$ cat config.mk
export PLATFORM = ihp-sg13g2
export DESIGN_NAME = neopixel_decoder_flat
export DESIGN_NICKNAME = d
export VERILOG_FILES = /design/src/rtl/neopixel_pkg.sv /design/src/rtl/neopixel_decoder_if.sv /design/src/rtl/neopixel_decoder_pulse_classifier.sv /design/src/rtl/neopixel_decoder.sv /design/src/flat_wrapper.sv
export SDC_FILE = /design/constraint.sdc
export NUM_CORES = 1
export LEC_CHECK = 0
export BUFFER_PORTS_ARGS = -buffer_cell sg13g2_buf_2
export CAP_MARGIN = 20
export CORE_UTILIZATION = 55
export DETAILED_ROUTE_END_ITERATION = 8
export PLACE_DENSITY = 0.76
export SYNTH_ARGS = -nofsm -noshare
export SYNTH_HDL_FRONTEND = slang
export SYNTH_HIERARCHICAL = 1
export SYNTH_SLANG_ARGS = --single-unit
$ cat constraint.sdc
create_clock -name clk -period 1.8 [get_ports clk]
set_input_delay 0.36 -clock clk [delete_from_list [all_inputs] [get_ports clk]]
set_output_delay 0.36 -clock clk [all_outputs]
set_load 0.05 [all_outputs]
$ cat src/rtl/neopixel_pkg.sv
// Shared NeoPixel/WS2812 types and default timing constants, common to the
// encoders and the decoder (20 ns clock).
package neopixel_pkg;

  localparam int PIXEL_W         = 24;
  localparam int BIT_PERIOD_CYC  = 61;
  localparam int RESET_GAP_CYC   = 1250;
  localparam int T1_MIN_DEF_CYC  = 30;
  localparam int MIN_HIGH_DEF_CYC = 5;

  typedef enum logic [1:0] {
    ST_WAIT_GAP = 2'd0,
    ST_IDLE     = 2'd1,
    ST_HIGH     = 2'd2,
    ST_LOW      = 2'd3
  } state_t;

  // Index width for a frame of n pixels, never narrower than one bit.
  function automatic int idx_width(input int n);
    return (n <= 2) ? 1 : $clog2(n);
  endfunction

endpackage

$ cat src/rtl/neopixel_decoder_if.sv
// Decoded pixel stream from the NeoPixel decoder plus its FSM state for observation.
interface neopixel_decoder_if #(
  parameter int IDX_W = 2
);
  import neopixel_pkg::*;

  // pixel_valid, frame_done, bit_error and overflow are single-cycle strobes with
  // no back-pressure; pixel_data/pixel_index are meaningful when pixel_valid is high.
  logic [PIXEL_W-1:0] pixel_data;
  logic               pixel_valid;
  logic [IDX_W-1:0]   pixel_index;
  logic               frame_done;
  logic               bit_error;
  logic               overflow;
  state_t             state;

  modport master (
    output pixel_data, pixel_valid, pixel_index, frame_done, bit_error, overflow, state
  );

  modport slave (
    input pixel_data, pixel_valid, pixel_index, frame_done, bit_error, overflow, state
  );

endinterface

$ cat src/rtl/neopixel_decoder_pulse_classifier.sv
// Synchronizes the data line and measures high/low run lengths, turning each
// falling edge into a bit, a glitch, and flagging over-long highs and reset gaps.
module pulse_classifier #(
  parameter int T1_MIN_CYC   = 30,
  parameter int MIN_HIGH_CYC = 5,
  parameter int MAX_HIGH_CYC = 61,
  parameter int RESET_CYC    = 1250
) (
  input  logic clk,
  input  logic rst_n,
  input  logic di_i,
  input  logic hold_low_i,
  output logic rise_o,
  output logic bit_strobe_o,
  output logic bit_value_o,
  output logic glitch_o,
  output logic too_long_o,
  output logic gap_strobe_o
);

  localparam int HCW = $clog2(MAX_HIGH_CYC + 2);
  localparam int LCW = $clog2(RESET_CYC + 1);
  localparam logic [HCW-1:0] H_SAT = HCW'(MAX_HIGH_CYC + 1);
  localparam logic [HCW-1:0] H_MAX = HCW'(MAX_HIGH_CYC);
  localparam logic [HCW-1:0] H_MIN = HCW'(MIN_HIGH_CYC);
  localparam logic [HCW-1:0] H_T1  = HCW'(T1_MIN_CYC);
  localparam logic [LCW-1:0] L_SAT = LCW'(RESET_CYC);
  localparam logic [LCW-1:0] L_GAP = LCW'(RESET_CYC - 1);

  logic           sync_q, di_s_q, di_prev_q;
  logic [HCW-1:0] hcnt_q, hcnt_d;
  logic [LCW-1:0] lcnt_q, lcnt_d;
  logic           rise, fall, glitch, bit_strobe;

  always_ff @(posedge clk) begin
    if (!rst_n) begin
      sync_q    <= 1'b0;
      di_s_q    <= 1'b0;
      di_prev_q <= 1'b0;
      hcnt_q    <= '0;
      lcnt_q    <= '0;
    end else begin
      sync_q    <= di_i;
      di_s_q    <= sync_q;
      di_prev_q <= di_s_q;
      hcnt_q    <= hcnt_d;
      lcnt_q    <= lcnt_d;
    end
  end

  assign rise       = di_s_q & ~di_prev_q;
  assign fall       = ~di_s_q & di_prev_q;
  // On the falling-edge cycle hcnt_q holds the full high length of the pulse.
  assign glitch     = fall && (hcnt_q < H_MIN);
  assign bit_strobe = fall && !glitch;

  always_comb begin
    hcnt_d = hcnt_q;
    lcnt_d = lcnt_q;
    if (rise) begin
      hcnt_d = HCW'(1);
    end else if (di_s_q && (hcnt_q != H_SAT)) begin
      hcnt_d = hcnt_q + 1'b1;
    end
    // A high either restarts the low run or, while a pulse may yet prove to be
    // a glitch, freezes it so the run resumes afterwards.
    if (di_s_q) begin
      lcnt_d = hold_low_i ? lcnt_q : '0;
    end else if (bit_strobe) begin
      lcnt_d = LCW'(1);
    end else if (lcnt_q != L_SAT) begin
      lcnt_d = lcnt_q + 1'b1;
    end
  end

  assign rise_o       = rise;
  assign bit_strobe_o = bit_strobe;
  assign bit_value_o  = (hcnt_q >= H_T1);
  assign glitch_o     = glitch;
  assign too_long_o   = di_s_q && (hcnt_q >= H_MAX);
  assign gap_strobe_o = !di_s_q && !bit_strobe && (lcnt_q >= L_GAP);

endmodule

$ cat src/rtl/neopixel_decoder.sv
// NeoPixel receive decoder: FSM, 24-bit shift register and per-frame pixel
// counter on top of the pulse classifier.
module neopixel_decoder
  import neopixel_pkg::*;
#(
  parameter int T1_MIN_CYC   = T1_MIN_DEF_CYC,
  parameter int MIN_HIGH_CYC = MIN_HIGH_DEF_CYC,
  parameter int MAX_HIGH_CYC = BIT_PERIOD_CYC,
  parameter int RESET_CYC    = RESET_GAP_CYC,
  parameter int MAX_PIXELS   = 4
) (
  input  logic clk,
  input  logic rst_n,
  input  logic DI,
  neopixel_decoder_if.master px
);

  localparam int IDX_W = idx_width(MAX_PIXELS);
  localparam int PCW   = $clog2(MAX_PIXELS + 1);
  localparam int BCW   = $clog2(PIXEL_W);
  localparam logic [PCW-1:0] P_MAX  = PCW'(MAX_PIXELS);
  localparam logic [BCW-1:0] B_LAST = BCW'(PIXEL_W - 1);

  logic rise, bit_strobe, bit_value, glitch, too_long, gap_strobe;

  state_t             state_q, state_d;
  logic [PIXEL_W-1:0] shift_q, shift_d, data_q, data_d, word;
  logic [BCW-1:0]     bit_cnt_q, bit_cnt_d;
  logic [PCW-1:0]     pix_cnt_q, pix_cnt_d;
  logic [IDX_W-1:0]   idx_q, idx_d;
  logic               ovf_flag_q, ovf_flag_d, from_low_q, from_low_d;
  logic               pv_q, pv_d, fd_q, fd_d, err_q, err_d, ov_q, ov_d;

  pulse_classifier #(
    .T1_MIN_CYC  (T1_MIN_CYC),
    .MIN_HIGH_CYC(MIN_HIGH_CYC),
    .MAX_HIGH_CYC(MAX_HIGH_CYC),
    .RESET_CYC   (RESET_CYC)
  ) u_cls (
    .clk         (clk),
    .rst_n       (rst_n),
    .di_i        (DI),
    .hold_low_i  (state_q != ST_WAIT_GAP),
    .rise_o      (rise),
    .bit_strobe_o(bit_strobe),
    .bit_value_o (bit_value),
    .glitch_o    (glitch),
    .too_long_o  (too_long),
    .gap_strobe_o(gap_strobe)
  );

  always_ff @(posedge clk) begin
    if (!rst_n) begin
      state_q    <= ST_WAIT_GAP;
      shift_q    <= '0;
      data_q     <= '0;
      bit_cnt_q  <= '0;
      pix_cnt_q  <= '0;
      idx_q      <= '0;
      ovf_flag_q <= 1'b0;
      from_low_q <= 1'b0;
      pv_q       <= 1'b0;
      fd_q       <= 1'b0;
      err_q      <= 1'b0;
      ov_q       <= 1'b0;
    end else begin
      state_q    <= state_d;
      shift_q    <= shift_d;
      data_q     <= data_d;
      bit_cnt_q  <= bit_cnt_d;
      pix_cnt_q  <= pix_cnt_d;
      idx_q      <= idx_d;
      ovf_flag_q <= ovf_flag_d;
      from_low_q <= from_low_d;
      pv_q       <= pv_d;
      fd_q       <= fd_d;
      err_q      <= err_d;
      ov_q       <= ov_d;
    end
  end

  assign word = {shift_q[PIXEL_W-2:0], bit_value};

  always_comb begin
    state_d    = state_q;
    shift_d    = shift_q;
    data_d     = data_q;
    bit_cnt_d  = bit_cnt_q;
    pix_cnt_d  = pix_cnt_q;
    idx_d      = idx_q;
    ovf_flag_d = ovf_flag_q;
    from_low_d = from_low_q;
    pv_d       = 1'b0;
    fd_d       = 1'b0;
    err_d      = 1'b0;
    ov_d       = 1'b0;
    unique case (state_q)
      ST_WAIT_GAP: begin
        if (gap_strobe) state_d = ST_IDLE;
      end
      ST_IDLE: begin
        if (rise) begin
          state_d    = ST_HIGH;
          from_low_d = 1'b0;
        end
      end
      ST_HIGH: begin
        if (too_long) begin
          err_d      = 1'b1;
          state_d    = ST_WAIT_GAP;
          shift_d    = '0;
          bit_cnt_d  = '0;
          pix_cnt_d  = '0;
          ovf_flag_d = 1'b0;
        end else if (glitch) begin
          state_d = from_low_q ? ST_LOW : ST_IDLE;
        end else if (bit_strobe) begin
          state_d = ST_LOW;
          if (bit_cnt_q == B_LAST) begin
            shift_d   = '0;
            bit_cnt_d = '0;
            if (pix_cnt_q < P_MAX) begin
              data_d = word;
              idx_d  = pix_cnt_q[IDX_W-1:0];
              pv_d   = 1'b1;
            end else begin
              ovf_flag_d = 1'b1;
            end
            if (pix_cnt_q != P_MAX) pix_cnt_d = pix_cnt_q + 1'b1;
          end else begin
            shift_d   = word;
            bit_cnt_d = bit_cnt_q + 1'b1;
          end
        end
      end
      ST_LOW: begin
        if (rise) begin
          state_d    = ST_HIGH;
          from_low_d = 1'b1;
        end else if (gap_strobe) begin
          fd_d       = 1'b1;
          ov_d       = ovf_flag_q;
          err_d      = (bit_cnt_q != '0);
          shift_d    = '0;
          bit_cnt_d  = '0;
          pix_cnt_d  = '0;
          ovf_flag_d = 1'b0;
          state_d    = ST_IDLE;
        end
      end
      default: state_d = ST_WAIT_GAP;
    endcase
  end

  assign px.pixel_data  = data_q;
  assign px.pixel_valid = pv_q;
  assign px.pixel_index = idx_q;
  assign px.frame_done  = fd_q;
  assign px.bit_error   = err_q;
  assign px.overflow    = ov_q;
  assign px.state       = state_q;

endmodule

$ cat src/flat_wrapper.sv
// flat-port wrapper written by rule: the top's interface ports become plain ports
module neopixel_decoder_flat import neopixel_pkg::*;
#(
  parameter int T1_MIN_CYC   = T1_MIN_DEF_CYC,
  parameter int MIN_HIGH_CYC = MIN_HIGH_DEF_CYC,
  parameter int MAX_HIGH_CYC = BIT_PERIOD_CYC,
  parameter int RESET_CYC    = RESET_GAP_CYC,
  parameter int MAX_PIXELS   = 4
)
  (clk, rst_n, DI, px_pixel_data, px_pixel_valid, px_pixel_index, px_frame_done, px_bit_error, px_overflow, px_state);
  neopixel_decoder_if #(.IDX_W((idx_width((4))))) px_i ();
  input  logic clk;
  input  logic rst_n;
  input  logic DI;
  output wire logic [$bits(px_i.pixel_data)-1:0] px_pixel_data;
  output wire logic [$bits(px_i.pixel_valid)-1:0] px_pixel_valid;
  output wire logic [$bits(px_i.pixel_index)-1:0] px_pixel_index;
  output wire logic [$bits(px_i.frame_done)-1:0] px_frame_done;
  output wire logic [$bits(px_i.bit_error)-1:0] px_bit_error;
  output wire logic [$bits(px_i.overflow)-1:0] px_overflow;
  output wire logic [$bits(px_i.state)-1:0] px_state;
  assign px_pixel_data = px_i.pixel_data;
  assign px_pixel_valid = px_i.pixel_valid;
  assign px_pixel_index = px_i.pixel_index;
  assign px_frame_done = px_i.frame_done;
  assign px_bit_error = px_i.bit_error;
  assign px_overflow = px_i.overflow;
  assign px_state = px_i.state;
  neopixel_decoder #(.T1_MIN_CYC(T1_MIN_CYC), .MIN_HIGH_CYC(MIN_HIGH_CYC), .MAX_HIGH_CYC(MAX_HIGH_CYC), .RESET_CYC(RESET_CYC), .MAX_PIXELS(MAX_PIXELS)) u_core (.clk(clk), .rst_n(rst_n), .DI(DI), .px(px_i));
endmodule
# --- Word level (Yosys, flattened, before mapping) ---
# Cells that the tools add are included.
classes:
  div: 0
  addsub: 4
  muxes: 53
  n_reduce_logical: 27
  shift: 0
  n_bitwise: 12
  multipliers: 0
  n_lt_le_gt_ge: 5
  eq_ne: 18
op_table:
  columns: ["cell", "count"]
  rows:
  - ["two-way mux 23 bit", 6]
  - ["one-hot mux 23 bit (2 select lines)", 1]
  - ["two-way mux 11 bit", 4]
  - ["two-way mux 5 bit", 6]
  - ["two-way mux 3 bit", 7]
  - ["two-way mux 1 bit", 16]
  - ["two-way mux 2 bit", 7]
  - ["AND reduction 7 bit", 2]
  - ["adder 11 x 1 -> 11 bit, second input constant", 1]
  - ["greater-or-equal comparator 11 bit, second input constant", 1]
  - ["!= test 11 bit, second input constant", 1]
  - ["NOT 1 bit", 10]
  - ["one-hot mux 5 bit (2 select lines)", 1]
  - ["!= test 3 x 2 -> 1 bit, second input constant", 3]
  - ["one-hot mux 2 bit (4 select lines)", 1]
  - ["nonzero test 2 bit", 4]
  - ["adder 6 x 1 -> 6 bit, second input constant", 1]
  - ["greater-or-equal comparator 6 x 5 -> 1 bit, second input constant", 1]
  - ["greater-or-equal comparator 6 bit, second input constant", 1]
  - ["logical AND 1 bit", 6]
  - ["less-than comparator 6 x 3 -> 1 bit, second input constant", 1]
  - ["!= test 2 x 1 -> 1 bit, second input constant", 3]
  - ["!= test 3 x 1 -> 1 bit, second input constant", 2]
  - ["!= test 6 bit, second input constant", 1]
  - ["other kinds (24)", 32]
totals:
  output_inout_bits: 32
  mem_count: 0
  inputBits: 3
  word_cells: 137
  ram_bits: 0
  ff_bits: 85
  rom_bits: 0
  latch_bits: 0

# --- Depth between registers and ports, before layout ---
# Gate-level depths: netlist of the first run.
depth:
  ltp_word: 11
  mapped_depth: 10
  depth_no_buf: 9

# --- Hierarchy ---
# Netlist of the first run, hierarchy kept.
by_module_without_submodules:
  columns: ["module", "instances", "seq_area_each_um2", "cells_each", "area_per_inst_um2"]
  rows:
  - ["neopixel_decoder", 1, 3184.3, 296, 5549.4]
  - ["pulse_classifier", 1, 979.8, 125, 1983.1]

# --- Worst setup path before layout of the first run ---
# Ideal clock, no wire load.
synth_path:
  kind: "reg-to-reg"
  startpoint: "register u_core.u_cls.hcnt_q[0]"
  endpoint: "register u_core.ovf_flag_q"
  path_stages_with_launch: 11
  path_slack_ns: 0.233
  n_path_buf: 1
  period_less_slack_ns: 1.567
  required_time_ns: 1.678
  arrival_time_ns: 1.446
  setup_time_ns: 0.122
  cell_sequence: "dfrbpq_1 > o21ai_1 > a21o_1 > nand2_1 > nor3_1 > nand2b_1 > a21oi_1 > o21ai_1 > buf_1 > o21ai_1 > nor2b_1"
synth_between:
  elab_chain_len: 9
  word_cells_on_any_way: 17
  classes_between: "order compare (2); eq/ne (5); mux (2); reduce/logical (8)"
synth_lines:
  columns: ["element", "line", "text"]
  rows:
  - ["start, declared", "neopixel_decoder_pulse_classifier.sv:31", "logic [HCW-1:0] hcnt_q, hcnt_d;"]
  - ["start signal, assigned", "neopixel_decoder_pulse_classifier.sv:46", "hcnt_q <= hcnt_d;"]
  - ["less-than comparator 6 x 3 -> 1 bit", "neopixel_decoder_pulse_classifier.sv:54", "assign glitch = fall && (hcnt_q < H_MIN);"]
  - ["logical AND 1 bit", "neopixel_decoder_pulse_classifier.sv:54", null]
  - ["zero test 1 bit", "neopixel_decoder_pulse_classifier.sv:55", "assign bit_strobe = fall && !glitch;"]
  - ["logical AND 1 bit", "neopixel_decoder_pulse_classifier.sv:55", null]
  - ["zero test 1 bit", "neopixel_decoder_pulse_classifier.sv:81", "assign gap_strobe_o = !di_s_q && !bit_strobe && (lcnt_q >= L_GAP);"]
  - ["logical AND 1 bit (2 in series)", "neopixel_decoder_pulse_classifier.sv:81", null]
  - ["net u_core.gap_strobe", "neopixel_decoder.sv:24", "logic rise, bit_strobe, bit_value, glitch, too_long, gap_strobe;"]
  - ["!= test 2 x 1 -> 1 bit (no line)", null, null]
  - ["AND reduction 7 bit (no line)", null, null]
  - ["end signal, assigned", "neopixel_decoder.sv:73", "ovf_flag_q <= ovf_flag_d;"]
  - ["end, declared", "neopixel_decoder.sv:31", "logic ovf_flag_q, ovf_flag_d, from_low_q, from_low_d;"]
# The timed path passes the listed nets, and every way through them passes these cells.
# A chain may end at the register's enable or synchronous reset.

# --- Worst setup path in the final report of the first run ---
layout_path:
  startpoint: "register u_core.u_cls.hcnt_q[1]"
  endpoint: "register u_core.u_cls.lcnt_q[1]"
layout_between:
  elab_chain_len: 6
  word_cells_on_any_way: 8
  classes_between: "order compare (1); mux (2); reduce/logical (5)"
layout_lines:
  columns: ["element", "line", "text"]
  rows:
  - ["less-than comparator 6 x 3 -> 1 bit (*)", "neopixel_decoder_pulse_classifier.sv:54", null]
  - ["logical AND 1 bit (*)", "neopixel_decoder_pulse_classifier.sv:54", null]
  - ["zero test 1 bit (*)", "neopixel_decoder_pulse_classifier.sv:55", null]
  - ["logical AND 1 bit (*)", "neopixel_decoder_pulse_classifier.sv:55", null]
  - ["nonzero test 3 bit (no line) / two-way mux 11 bit (equally long branches)", null, null]
  - ["AND reduction 2 bit (no line) / two-way mux 11 bit (equally long branches)", null, null]
  - ["end signal, assigned", "neopixel_decoder_pulse_classifier.sv:47", "lcnt_q <= lcnt_d;"]
  - ["end, declared", "neopixel_decoder_pulse_classifier.sv:32", "logic [LCW-1:0] lcnt_q, lcnt_d;"]
# Every way passes the cells marked *; elsewhere a longest branch is shown, timed or not.

==> results of run 1 <==
worst max path at each step:
| stage | start | endpoint | cells past startpoint |
|---|---|---|---|
| 5_1_grt | u_core/u_cls/hcnt_q[1]$_SDFFE_PP0P_ | u_core/u_cls/lcnt_q[1]$_SDFFE_PN0P_ | 17 |
| 2_1_floorplan | u_core/u_cls/hcnt_q[0]$_SDFFE_PN0P_ | u_core/ovf_flag_q$_SDFFE_PN0P_ | 10 |
| 3_5_place_dp | u_core/u_cls/hcnt_q[0]$_SDFFE_PN0P_ | u_core/shift_q[16]$_SDFFE_PN0P_ | 11 |
| 6_report | u_core/u_cls/hcnt_q[1]$_SDFFE_PP0P_ | u_core/u_cls/lcnt_q[1]$_SDFFE_PN0P_ | 17 |
| 3_3_place_gp | u_core/u_cls/hcnt_q[0]$_SDFFE_PN0P_ | u_core/shift_q[17]$_SDFFE_PN0P_ | 11 |
| 4_1_cts | u_core/u_cls/hcnt_q[0]$_SDFFE_PN0P_ | u_core/shift_q[16]$_SDFFE_PN0P_ | 11 |
registers in the layout, summed over array words and instances (netlist names):
signal,count
u_core/bit_cnt_q,5
u_core/from_low_q,1
u_core/ovf_flag_q,1
u_core/pix_cnt_q,3
u_core/px.bit_error,1
u_core/px.frame_done,1
u_core/px.overflow,1
u_core/px.pixel_data,24
u_core/px.pixel_index,2
u_core/px.pixel_valid,1
u_core/px.state,2
u_core/shift_q,23
u_core/u_cls/di_prev_q,1
u_core/u_cls/di_s_q,1
u_core/u_cls/hcnt_q,6
u_core/u_cls/lcnt_q,11
u_core/u_cls/sync_q,1
logic make-up (layout without fill, tap and decap cells):
kind of cell	after synthesis	count (layout)	share of synthesized area, %
simple gates	191	191	23.3
compound gates	95	95	14.2
flops	85	85	55.3
buf+inv	36	131	4.70
xor+xnor	12	12	2.31
other cells	2	85	0.193
final cells by class:
cell class,instances,area share (%)
tie,85,6.79
timing repair buffer,88,8.31
inverter,15,0.899
clock buffer,17,4.32
clock inverter,11,0.659
sequential,85,45.9
multi-input combinational,298,33.1
power by group through the flow:
stage / combinational [mW] / clock (mW) / sequential (mW)
after floorplan: 0.0531 / 0 / 2.60
after CTS: 0.0664 / 1.21 / 2.57
final: 0.0700 / 1.17 / 2.57
after global placement: 0.0653 / 0 / 2.60
after detailed placement: 0.0657 / 0 / 2.60
after global routing: 0.0802 / 1.29 / 2.57
cell usage after synthesis, drive strengths merged (4+ instances only):
cell type | n | share of area, %
and2 | 12 | 1.4
nand2b | 30 | 3.6
or2 | 4 | 0.48
dfrbpq | 85 | 55
xor2 | 5 | 0.96
o21ai | 24 | 2.9
nand3 | 13 | 1.6
a22oi | 23 | 3.3
inv | 15 | 1.1
nand2 | 44 | 5.5
nor2b | 7 | 0.94
xnor2 | 7 | 1.3
buf | 21 | 3.6
nor2 | 50 | 4.8
a21oi | 43 | 7.1
nor3 | 7 | 1.0
nand4 | 9 | 1.3
stage by stage:
step / hold slack [ps] / worst slack, ps / util (%)
after floorplan: 249 / 233 / -
after global placement: 251 / 206 / 64.2
after detailed placement: 251 / 84.3 / 64.2
after CTS: 162 / 36.5 / 67.6
after global routing: 156 / -48.8 / 68.6
final: 178 / 67.8 / 68.6
worst max-delay path: cells and delay by family, from the launching register on:
family | cells | cell delay [ps]
AND/OR/NAND/NOR | 1 | 80
buffers and inverters | 13 | 840
AO/OA/AOI/OAI | 3 | 470
flip-flops | 1 | 220
routing by layer:
layer / wire length [µm] / vias to the layer above / part of all wire, %
Metal1: - / 1767 / -
Metal2: 6380 / 1387 / 56
Metal3: 4780 / 72 / 42
Metal4: 330 / 0 / 2.9
Metal5: 0 / - / 0
cells in the final DEF, fill, tap and decap left out:
cell / n
and2_1: 12
o21ai_1: 24
buf_1: 43
nand3_1: 13
dfrbpq_2: 1
buf_2: 42
a21oi_1: 16
or3_1: 3
nand4_1: 9
nand3b_1: 2
and4_1: 2
a21oi_2: 27
tiehi: 85
or2_1: 4
nor3_1: 4
a22oi_1: 23
nor4_1: 2
buf_4: 2
nor3_2: 3
xnor2_1: 7
and3_1: 3
buf_8: 18
dfrbpq_1: 84
xor2_1: 5
nand2_1: 18
nor2b_2: 2
a221oi_1: 2
inv_1: 26
nor2_1: 50
nand2_2: 26
a21o_1: 3
nand2b_1: 30
nor2b_1: 5
or4_1: 3
repair_timing:
action | 4_1_cts | 5_1_grt
setup buffers | 0 | 16
endpoints found under the setup margin | 0 | 30
hold buffers | 0 | 0
gates resized for setup | 0 | 6
==> impl_metrics.env, run 1 <==
export IMPL_cts_root_buffer="buf_4"
export IMPL_place_congestion=0.474
export IMPL_synthFlopType="dfrbpq_1"
export IMPL_hold_viol=0
export IMPL_yosysSeqAreaShare_pct=55.3
export IMPL_num_rows=30
export IMPL_drc=0
export IMPL_setup_violations=0
export IMPL_vdd_drop_max_v=0.00437
export IMPL_p_switching_mw=0.547
export IMPL_io_buffers=34
export IMPL_combPwrFrac_pct=1.8
export IMPL_fillers=624
export IMPL_grt_overflow=0
export IMPL_ff2ff_path_depth=17
export IMPL_dieHeight_um=152
export IMPL_dpl_cell_area_um2=8500
export IMPL_drtIter0Drc=203
export IMPL_slew_headroom_pct=86.4
export IMPL_worstSetupStartpointType="register"
export IMPL_ys_ff_latch=85
export IMPL_fin_crit_sh_pct=96.2
export IMPL_wl_per_cell_um=19.2
export IMPL_cts_made_buffers=17
export IMPL_grt_use_metal2_pct=17.4
export IMPL_min_path_cells=2
export IMPL_cpMostUsedCell="buf_1"
export IMPL_swShare_pct=14.3
export IMPL_finish_net_count=593
export IMPL_drv_fanout=1
export IMPL_antenna_found_initial=0
export IMPL_drv_slew=0
export IMPL_min_delay_start="DI"
export IMPL_grt_start_max_net_pins=17
export IMPL_vias=3226
export IMPL_cp_arrival_ps=1940
export IMPL_netlist_area_um2=7530
export IMPL_critPathRequiredTime_ps=2000
export IMPL_dp_hpwl_um=8470
export IMPL_synthCells=421
export IMPL_grt_pass1_vias=3221
export IMPL_initial_core_util_pct=57.0
export IMPL_status="finished, violations left"
export IMPL_finalWirelength_um=11500
export IMPL_clk_path_buf_depth=2
export IMPL_ant_nets=0
export IMPL_final_cell_area_um2=9080
export IMPL_critPathKind="register to register"
export IMPL_rrSetupSlack_ps=70
export IMPL_io_pins=35
export IMPL_viasPerCell=5.39
export IMPL_die_x_um=152
export IMPL_maxCapViolations=0
export IMPL_multiInputGateArea_um2=3010
export IMPL_drt_pass1_iter_count=4
export IMPL_power_density_nw_per_um2=420
export IMPL_max_freq_mhz=577
export IMPL_use_metal3_pct=10.5
export IMPL_violations="max-fanout violations"
export IMPL_clock_skew_ps=5.50
export IMPL_tritoncts="done"
export IMPL_grt_pass1_wl_um=18400
export IMPL_layout_drive_gt1_share_pct=20.2
export IMPL_stdcell_count=599
export IMPL_ys_types=32
export IMPL_seqPwrFrac_pct=67.4
export IMPL_busiest_layer="Metal2"
export IMPL_p_int_mw=3.27
export IMPL_path_clk_slew_ps=30
export IMPL_syn_area_per_cell_um2=17.9
export IMPL_layout_area_seq_um2=4170
export IMPL_insertion_delay_ps=340
export IMPL_path_max_fanout=5
export IMPL_min_to="u_core/u_cls/sync_q$_SDFF_PN0_"
export IMPL_place_inst=555
export IMPL_worst_slew_pin_slew_ps=342
export IMPL_h_tree_depth=4
export IMPL_clockPowerShare_pct=30.8
export IMPL_setup_tns_ps=0
export IMPL_crit_chain="o21ai_1, a21o_1, buf_1, buf_1, buf_1, buf_1, buf_1, buf_1, buf_1, buf_1, buf_1, buf_1, buf_1, buf_1, buf_1, nand3_1, o21ai_1"
export IMPL_critPathMaxStageDelay_ps=220
export IMPL_worstSetupEndpointType="register"
export IMPL_grt_usage_pct=6.77
export IMPL_antennaDiodeCount=0
export IMPL_clock_sinks=85
export IMPL_crit_reg2reg_launch="u_core/u_cls/hcnt_q[1]$_SDFFE_PP0P_"
export IMPL_coreArea_um2=13200
export IMPL_critical_path_slowest_cell="dfrbpq_1"
export IMPL_die_area_um2=23100
export IMPL_min_path_type="primary input to register"
export IMPL_fin_crit_ps=1730
export IMPL_grt_util_metal4_pct=0
export IMPL_yosys_warnings=5
export IMPL_power_mw=3.81
export IMPL_r2r_end="u_core/u_cls/lcnt_q[1]$_SDFFE_PN0P_"
export IMPL_power_leakage_nw=306
export IMPL_tap_cells=0
export IMPL_area_delta_synth_final_pct=20.5
No activity file was read; power rests on OpenSTA's default activity.
==> run 2: changes to the inputs <==
==> constraint.sdc (replaced) <==
create_clock -name clk -period 1.85 [get_ports clk]
set_input_delay 0.37 -clock clk [delete_from_list [all_inputs] [get_ports clk]]
set_output_delay 0.37 -clock clk [all_outputs]
set_load 0.05 [all_outputs]
==> run 2 against run 1 <==
Effect of this change:
- the flow still finishes with violations (max-fanout violations)
- worst hold slack better by 7.0 ps
- non-clock buffer count is 17 lower
- flip-flop and latch count stayed put
- via count is 1.3% lower
- cell count is 2.8% lower
- largest power group unchanged
- highest routed layer unchanged
==> impl_metrics.env, run 2 (synthesis results as in run 1) <==
export IMPL_status="finished, violations left"
export IMPL_violations="max-fanout violations"
export IMPL_tap_cells=0
export IMPL_drc=0
export IMPL_hold_viol=0
export IMPL_critPathMaxStageDelay_ps=290
export IMPL_clock_skew_ps=7.29
export IMPL_clk_path_buf_depth=2
export IMPL_finalWirelength_um=11400
export IMPL_critical_path_slowest_cell="nor2_1"
export IMPL_setup_violations=0
export IMPL_final_core_util_pct=67.6
export IMPL_place_congestion=0.465
export IMPL_power_mw=3.71
export IMPL_setup_tns_ps=0
export IMPL_fin_crit_ps=1690
export IMPL_maxCapViolations=0
export IMPL_worst_path_stages=8
export IMPL_grt_usage_pct=7.03
export IMPL_critPathKind="register to register"
export IMPL_layout_common_cells="dfrbpq_1, tiehi, nor2_1"
export IMPL_drtIter0Drc=175
export IMPL_worst_slew_pin_slew_ps=333
export IMPL_path_clk_slew_ps=40
export IMPL_whs_ps=185
export IMPL_crit_family="simple AND/OR/NAND/NOR gates"
export IMPL_io_pins=35
export IMPL_drv_fanout=1
export IMPL_cp_buffers_inverters=1
export IMPL_min_path_cells=2
export IMPL_r2r_end="u_core/shift_q[15]$_SDFFE_PN0P_"
export IMPL_ff2ff_path_depth=8
export IMPL_num_rows=30
export IMPL_grt_pass1_vias=3290
export IMPL_worstSetupStartpointType="register"
export IMPL_die_x_um=152
export IMPL_viasPerCell=5.47
export IMPL_layout_drive_gt1_share_pct=20.3
export IMPL_grt_pass1_wl_um=19300
export IMPL_finish_net_count=576
export IMPL_worstSetupEndpointType="register"
export IMPL_dieHeight_um=152
export IMPL_crit_chain="o21ai_1, a21oi_2, nor2b_2, nand3_1, nor2_1, buf_4, a22oi_1, nor2_1"
export IMPL_min_to="u_core/u_cls/sync_q$_SDFF_PN0_"
export IMPL_path_max_fanout=8
export IMPL_grt_overflow=0
export IMPL_power_density_nw_per_um2=415
export IMPL_area_delta_synth_final_pct=18.6
export IMPL_cts_made_buffers=17
export IMPL_wl_per_cell_um=19.5
export IMPL_tritoncts="done"
export IMPL_drt_pass1_iter_count=4
export IMPL_grt_start_max_net_pins=17
export IMPL_antennaDiodeCount=0
export IMPL_fin_crit_sh_pct=91.3
export IMPL_drv_slew=0
export IMPL_io_buffers=34
export IMPL_die_area_um2=23100
export IMPL_ant_nets=0
export IMPL_cpMostUsedCell="nor2_1"
export IMPL_clock_sinks=85
export IMPL_cts_root_buffer="buf_4"
export IMPL_power_leakage_nw=310
export IMPL_antenna_found_initial=0
export IMPL_insertion_delay_ps=340
export IMPL_cp_arrival_ps=1890
export IMPL_dp_hpwl_um=8750
export IMPL_largest_reg_flops=24
export IMPL_crit_reg2reg_launch="u_core/u_cls/hcnt_q[0]$_SDFFE_PN0P_"
export IMPL_initial_core_util_pct=57.0
export IMPL_h_tree_depth=4
export IMPL_max_freq_mhz=592
export IMPL_min_delay_start="DI"
export IMPL_coreArea_um2=13200
export IMPL_slew_headroom_pct=86.7
export IMPL_vdd_drop_max_v=0.0117
export IMPL_vias=3184
export IMPL_rrSetupSlack_ps=160
export IMPL_grt_setup_unrepaired="yes"
export IMPL_critPathRequiredTime_ps=2060
export IMPL_min_path_type="primary input to register"
## run 2: cell count changes in the layout (fill, tap and decap cells not counted), sizes merged
cell / previous run / this run
buf: 105 / 88
## run 2: area by class of cell
cell class                 count  area (µm²)
timing repair buffer          71         615
sequential                    85        4160
clock buffer                  17         392
clock inverter                11        59.9
inverter                      15        81.6
multi-input combinational    298        3010
tie                           85         617
fill                         648        4290
## run 2: how the worst max path moves through the flow
stage | start | to | slack (ps)
floorplan | u_core/u_cls/hcnt_q[0]$_SDFFE_PN0P_ | u_core/ovf_flag_q$_SDFFE_PN0P_ | 280
global placement | u_core/u_cls/hcnt_q[0]$_SDFFE_PN0P_ | u_core/shift_q[18]$_SDFFE_PN0P_ | 210
detailed placement | u_core/u_cls/hcnt_q[0]$_SDFFE_PN0P_ | u_core/shift_q[15]$_SDFFE_PN0P_ | 110
CTS | u_core/u_cls/hcnt_q[0]$_SDFFE_PN0P_ | u_core/shift_q[15]$_SDFFE_PN0P_ | 100
global route | u_core/u_cls/hcnt_q[0]$_SDFFE_PN0P_ | u_core/shift_q[15]$_SDFFE_PN0P_ | -6
finish | u_core/u_cls/hcnt_q[0]$_SDFFE_PN0P_ | u_core/shift_q[15]$_SDFFE_PN0P_ | 160
## run 2: metal layers
metal   vias up  wire, µm  GRT usage, %
Metal1     1736         -             -
Metal2     1392      6310          18.6
Metal3       56      4710          10.5
Metal4        0       356             0
Metal5        -         0             0
## run 2: through the flow
stage                     setup WS (ps)  instance area, µm²  std cells
after floorplan                     283                8140        504
after global placement              209                8470        553
after detailed placement            107                8470        553
after CTS                          99.6                8920        581
after global routing              -6.46                8940        582
final                               161                8940        582
## run 2: repair_timing
action                                  CTS  global route
endpoints found under the setup margin    0             6
setup buffers                             0             1
hold buffers                              0             0
gates resized for setup                   0             1
## run 2: report_power, final
group | switching, mW | total [mW] | internal, mW
clock | 0.475 | 1.14 | 0.670
sequential | 0.00680 | 2.50 | 2.49
combinational | 0.0518 | 0.0663 | 0.0144
==> run 3: changes to the inputs <==
--- a/config.mk
+++ b/config.mk
@@ -7,6 +7,7 @@
 export LEC_CHECK = 0
 export BUFFER_PORTS_ARGS = -buffer_cell sg13g2_buf_2
 export CAP_MARGIN = 20
+export CORE_MARGIN = 30
 export CORE_UTILIZATION = 55
 export DETAILED_ROUTE_END_ITERATION = 8
 export PLACE_DENSITY = 0.76
==> run 3 against run 2 <==
Effect of this change:
- the run still ends with max-fanout violations unresolved
- clock power about the same
- register-to-register slack about the same
- cell count up 0.86%
- clock skew down 3.8 ps
- combinational power up 2%
- wire length up 5.5%
- sequential share of layout area down 0.17 points
- non-clock buffer count up 5
- fmax down 0.23%
- via count down 0.13%
- die area up 36%
==> impl_metrics.env, run 3 (synthesis results as in run 1) <==
export IMPL_status="finished, violations left"
export IMPL_violations="max-fanout violations"
export IMPL_path_clk_slew_ps=40
export IMPL_io_buffers=34
export IMPL_drt_pass1_iter_count=4
export IMPL_grt_usage_pct=5.33
export IMPL_dp_hpwl_um=9300
export IMPL_power_leakage_nw=308
export IMPL_initial_core_util_pct=57.0
export IMPL_die_x_um=177
export IMPL_h_tree_depth=4
export IMPL_drv_slew=0
export IMPL_min_path_type="primary input to register"
export IMPL_grt_overflow=0
export IMPL_drc=0
export IMPL_pre_cts_ws_ps=12.0
export IMPL_metal4_length_um=208
export IMPL_swShare_pct=14.4
export IMPL_layout_common_cells="dfrbpq_1, tiehi, nor2_1"
export IMPL_cts_root_buffer="buf_4"
export IMPL_dieHeight_um=177
export IMPL_grt_pass1_wl_um=19600
export IMPL_setup_tns_ps=0
export IMPL_clk_path_buf_depth=2
export IMPL_area_delta_synth_final_pct=19.1
export IMPL_cts_made_buffers=17
export IMPL_fillers=642
export IMPL_ant_nets=0
export IMPL_finish_net_count=581
export IMPL_tritoncts="done"
export IMPL_worst_slack_ps=157
export IMPL_grt_start_max_net_pins=17
export IMPL_num_rows=30
export IMPL_die_area_um2=31300
export IMPL_vias=3180
export IMPL_viasPerCell=5.42
export IMPL_power_density_nw_per_um2=414
export IMPL_wl_per_cell_um=20.4
export IMPL_worst_slew_pin_slew_ps=331
export IMPL_max_freq_mhz=591
export IMPL_finalWirelength_um=12000
export IMPL_place_congestion=0.474
export IMPL_drtIter0Drc=201
export IMPL_rrSetupSlack_ps=160
export IMPL_tap_cells=0
export IMPL_p_int_mw=3.18
export IMPL_worstSetupStartpointType="register"
export IMPL_setup_violations=0
export IMPL_worstSetupEndpointType="register"
export IMPL_insertion_delay_ps=340
export IMPL_path_max_fanout=8
export IMPL_grt_setup_unrepaired="no"
export IMPL_critPathRequiredTime_ps=2060
export IMPL_layout_drive_gt1_share_pct=19.8
export IMPL_grt_pass1_vias=3266
export IMPL_combPwrFrac_pct=1.8
export IMPL_hold_viol=0
export IMPL_wl_metal3_um=4760
export IMPL_fin_crit_ps=1690
export IMPL_clock_sinks=85
export IMPL_io_pins=35
export IMPL_drv_fanout=1
export IMPL_seqPwrFrac_pct=67.3
export IMPL_slew_headroom_pct=86.8
export IMPL_wl_metal2_um=7030
export IMPL_coreArea_um2=13200
export IMPL_maxCapViolations=0
export IMPL_antennaDiodeCount=0
export IMPL_clockPowerShare_pct=30.9
export IMPL_cp_arrival_ps=1900
export IMPL_vdd_drop_max_v=0.00609
export IMPL_fin_crit_sh_pct=91.5
export IMPL_p_switching_mw=0.536
export IMPL_largest_reg_flops=24
export IMPL_clock_skew_ps=3.50
export IMPL_antenna_found_initial=0
export IMPL_critPathKind="register to register"
-- run 3: area by class of cell --
class / count / area, µm² / share of cell area (%)
Sequential cell: 85 / 4160 / 46.4
Clock buffer: 17 / 392 / 4.37
Timing Repair Buffer: 76 / 644 / 7.18
Multi-Input combinational cell: 298 / 3010 / 33.6
Inverter: 15 / 81.6 / 0.910
Tie cell: 85 / 617 / 6.88
Clock inverter: 11 / 59.9 / 0.667
-- run 3: timing repair --
| action | in CTS | in global routing |
|---|---|---|
| gates resized for setup | 0 | 3 |
| setup buffers | 0 | 6 |
| endpoints found under the setup margin | 0 | 29 |
| hold buffers | 0 | 0 |
-- run 3: final timing paths --
path / to / start / cells after the start
setup reg to reg: u_core/px.pixel_data[6]$_SDFFE_PN0P_ / u_core/u_cls/hcnt_q[0]$_SDFFE_PN0P_ / 10
hold reg to reg: u_core/u_cls/di_s_q$_SDFF_PN0_ / u_core/u_cls/sync_q$_SDFF_PN0_ / 1
hold / removal: u_core/u_cls/sync_q$_SDFF_PN0_ / DI / 2
setup / recovery: u_core/px.pixel_data[6]$_SDFFE_PN0P_ / u_core/u_cls/hcnt_q[0]$_SDFFE_PN0P_ / 10
-- run 3: metal layers --
layer | GRT usage (%) | part of all wire, % | vias to the layer above
Metal4 | 0.0142 | 1.7 | 0
Metal1 | - | - | 1739
Metal3 | 7.62 | 40 | 54
Metal5 | 0 | 0 | -
Metal2 | 14.4 | 59 | 1387
-- run 3: per-stage QoR --
step	util, %	instances	power, mW	instance area (µm²)	hold slack (ps)
after global placement	64.0	553	2.59	8460	250
after global routing	67.8	587	3.80	8970	154
after detailed placement	64.0	553	2.59	8460	256
after CTS	67.4	581	3.74	8910	168
final	67.8	587	3.71	8970	184
after floorplan	-	504	2.58	8140	249
-- run 3: critical path: stages (launching register included) --
cell and delay (ps):
dfrbpq_1 250, o21ai_1 150, buf_1 100, a21oi_2 90, nor2b_2 160, nand3_1 160
nor3_2 150, buf_1 180, buf_1 170, nand2b_1 110, a21oi_2 50
-- run 3: power groups by stage --
stage | clock (mW) | combinational, mW | sequential [mW]
floorplan | 0 | 0.0516 | 2.52
global placement | 0 | 0.0623 | 2.53
detailed placement | 0 | 0.0632 | 2.53
CTS | 1.17 | 0.0635 | 2.50
global route | 1.23 | 0.0784 | 2.50
finish | 1.15 | 0.0674 | 2.50
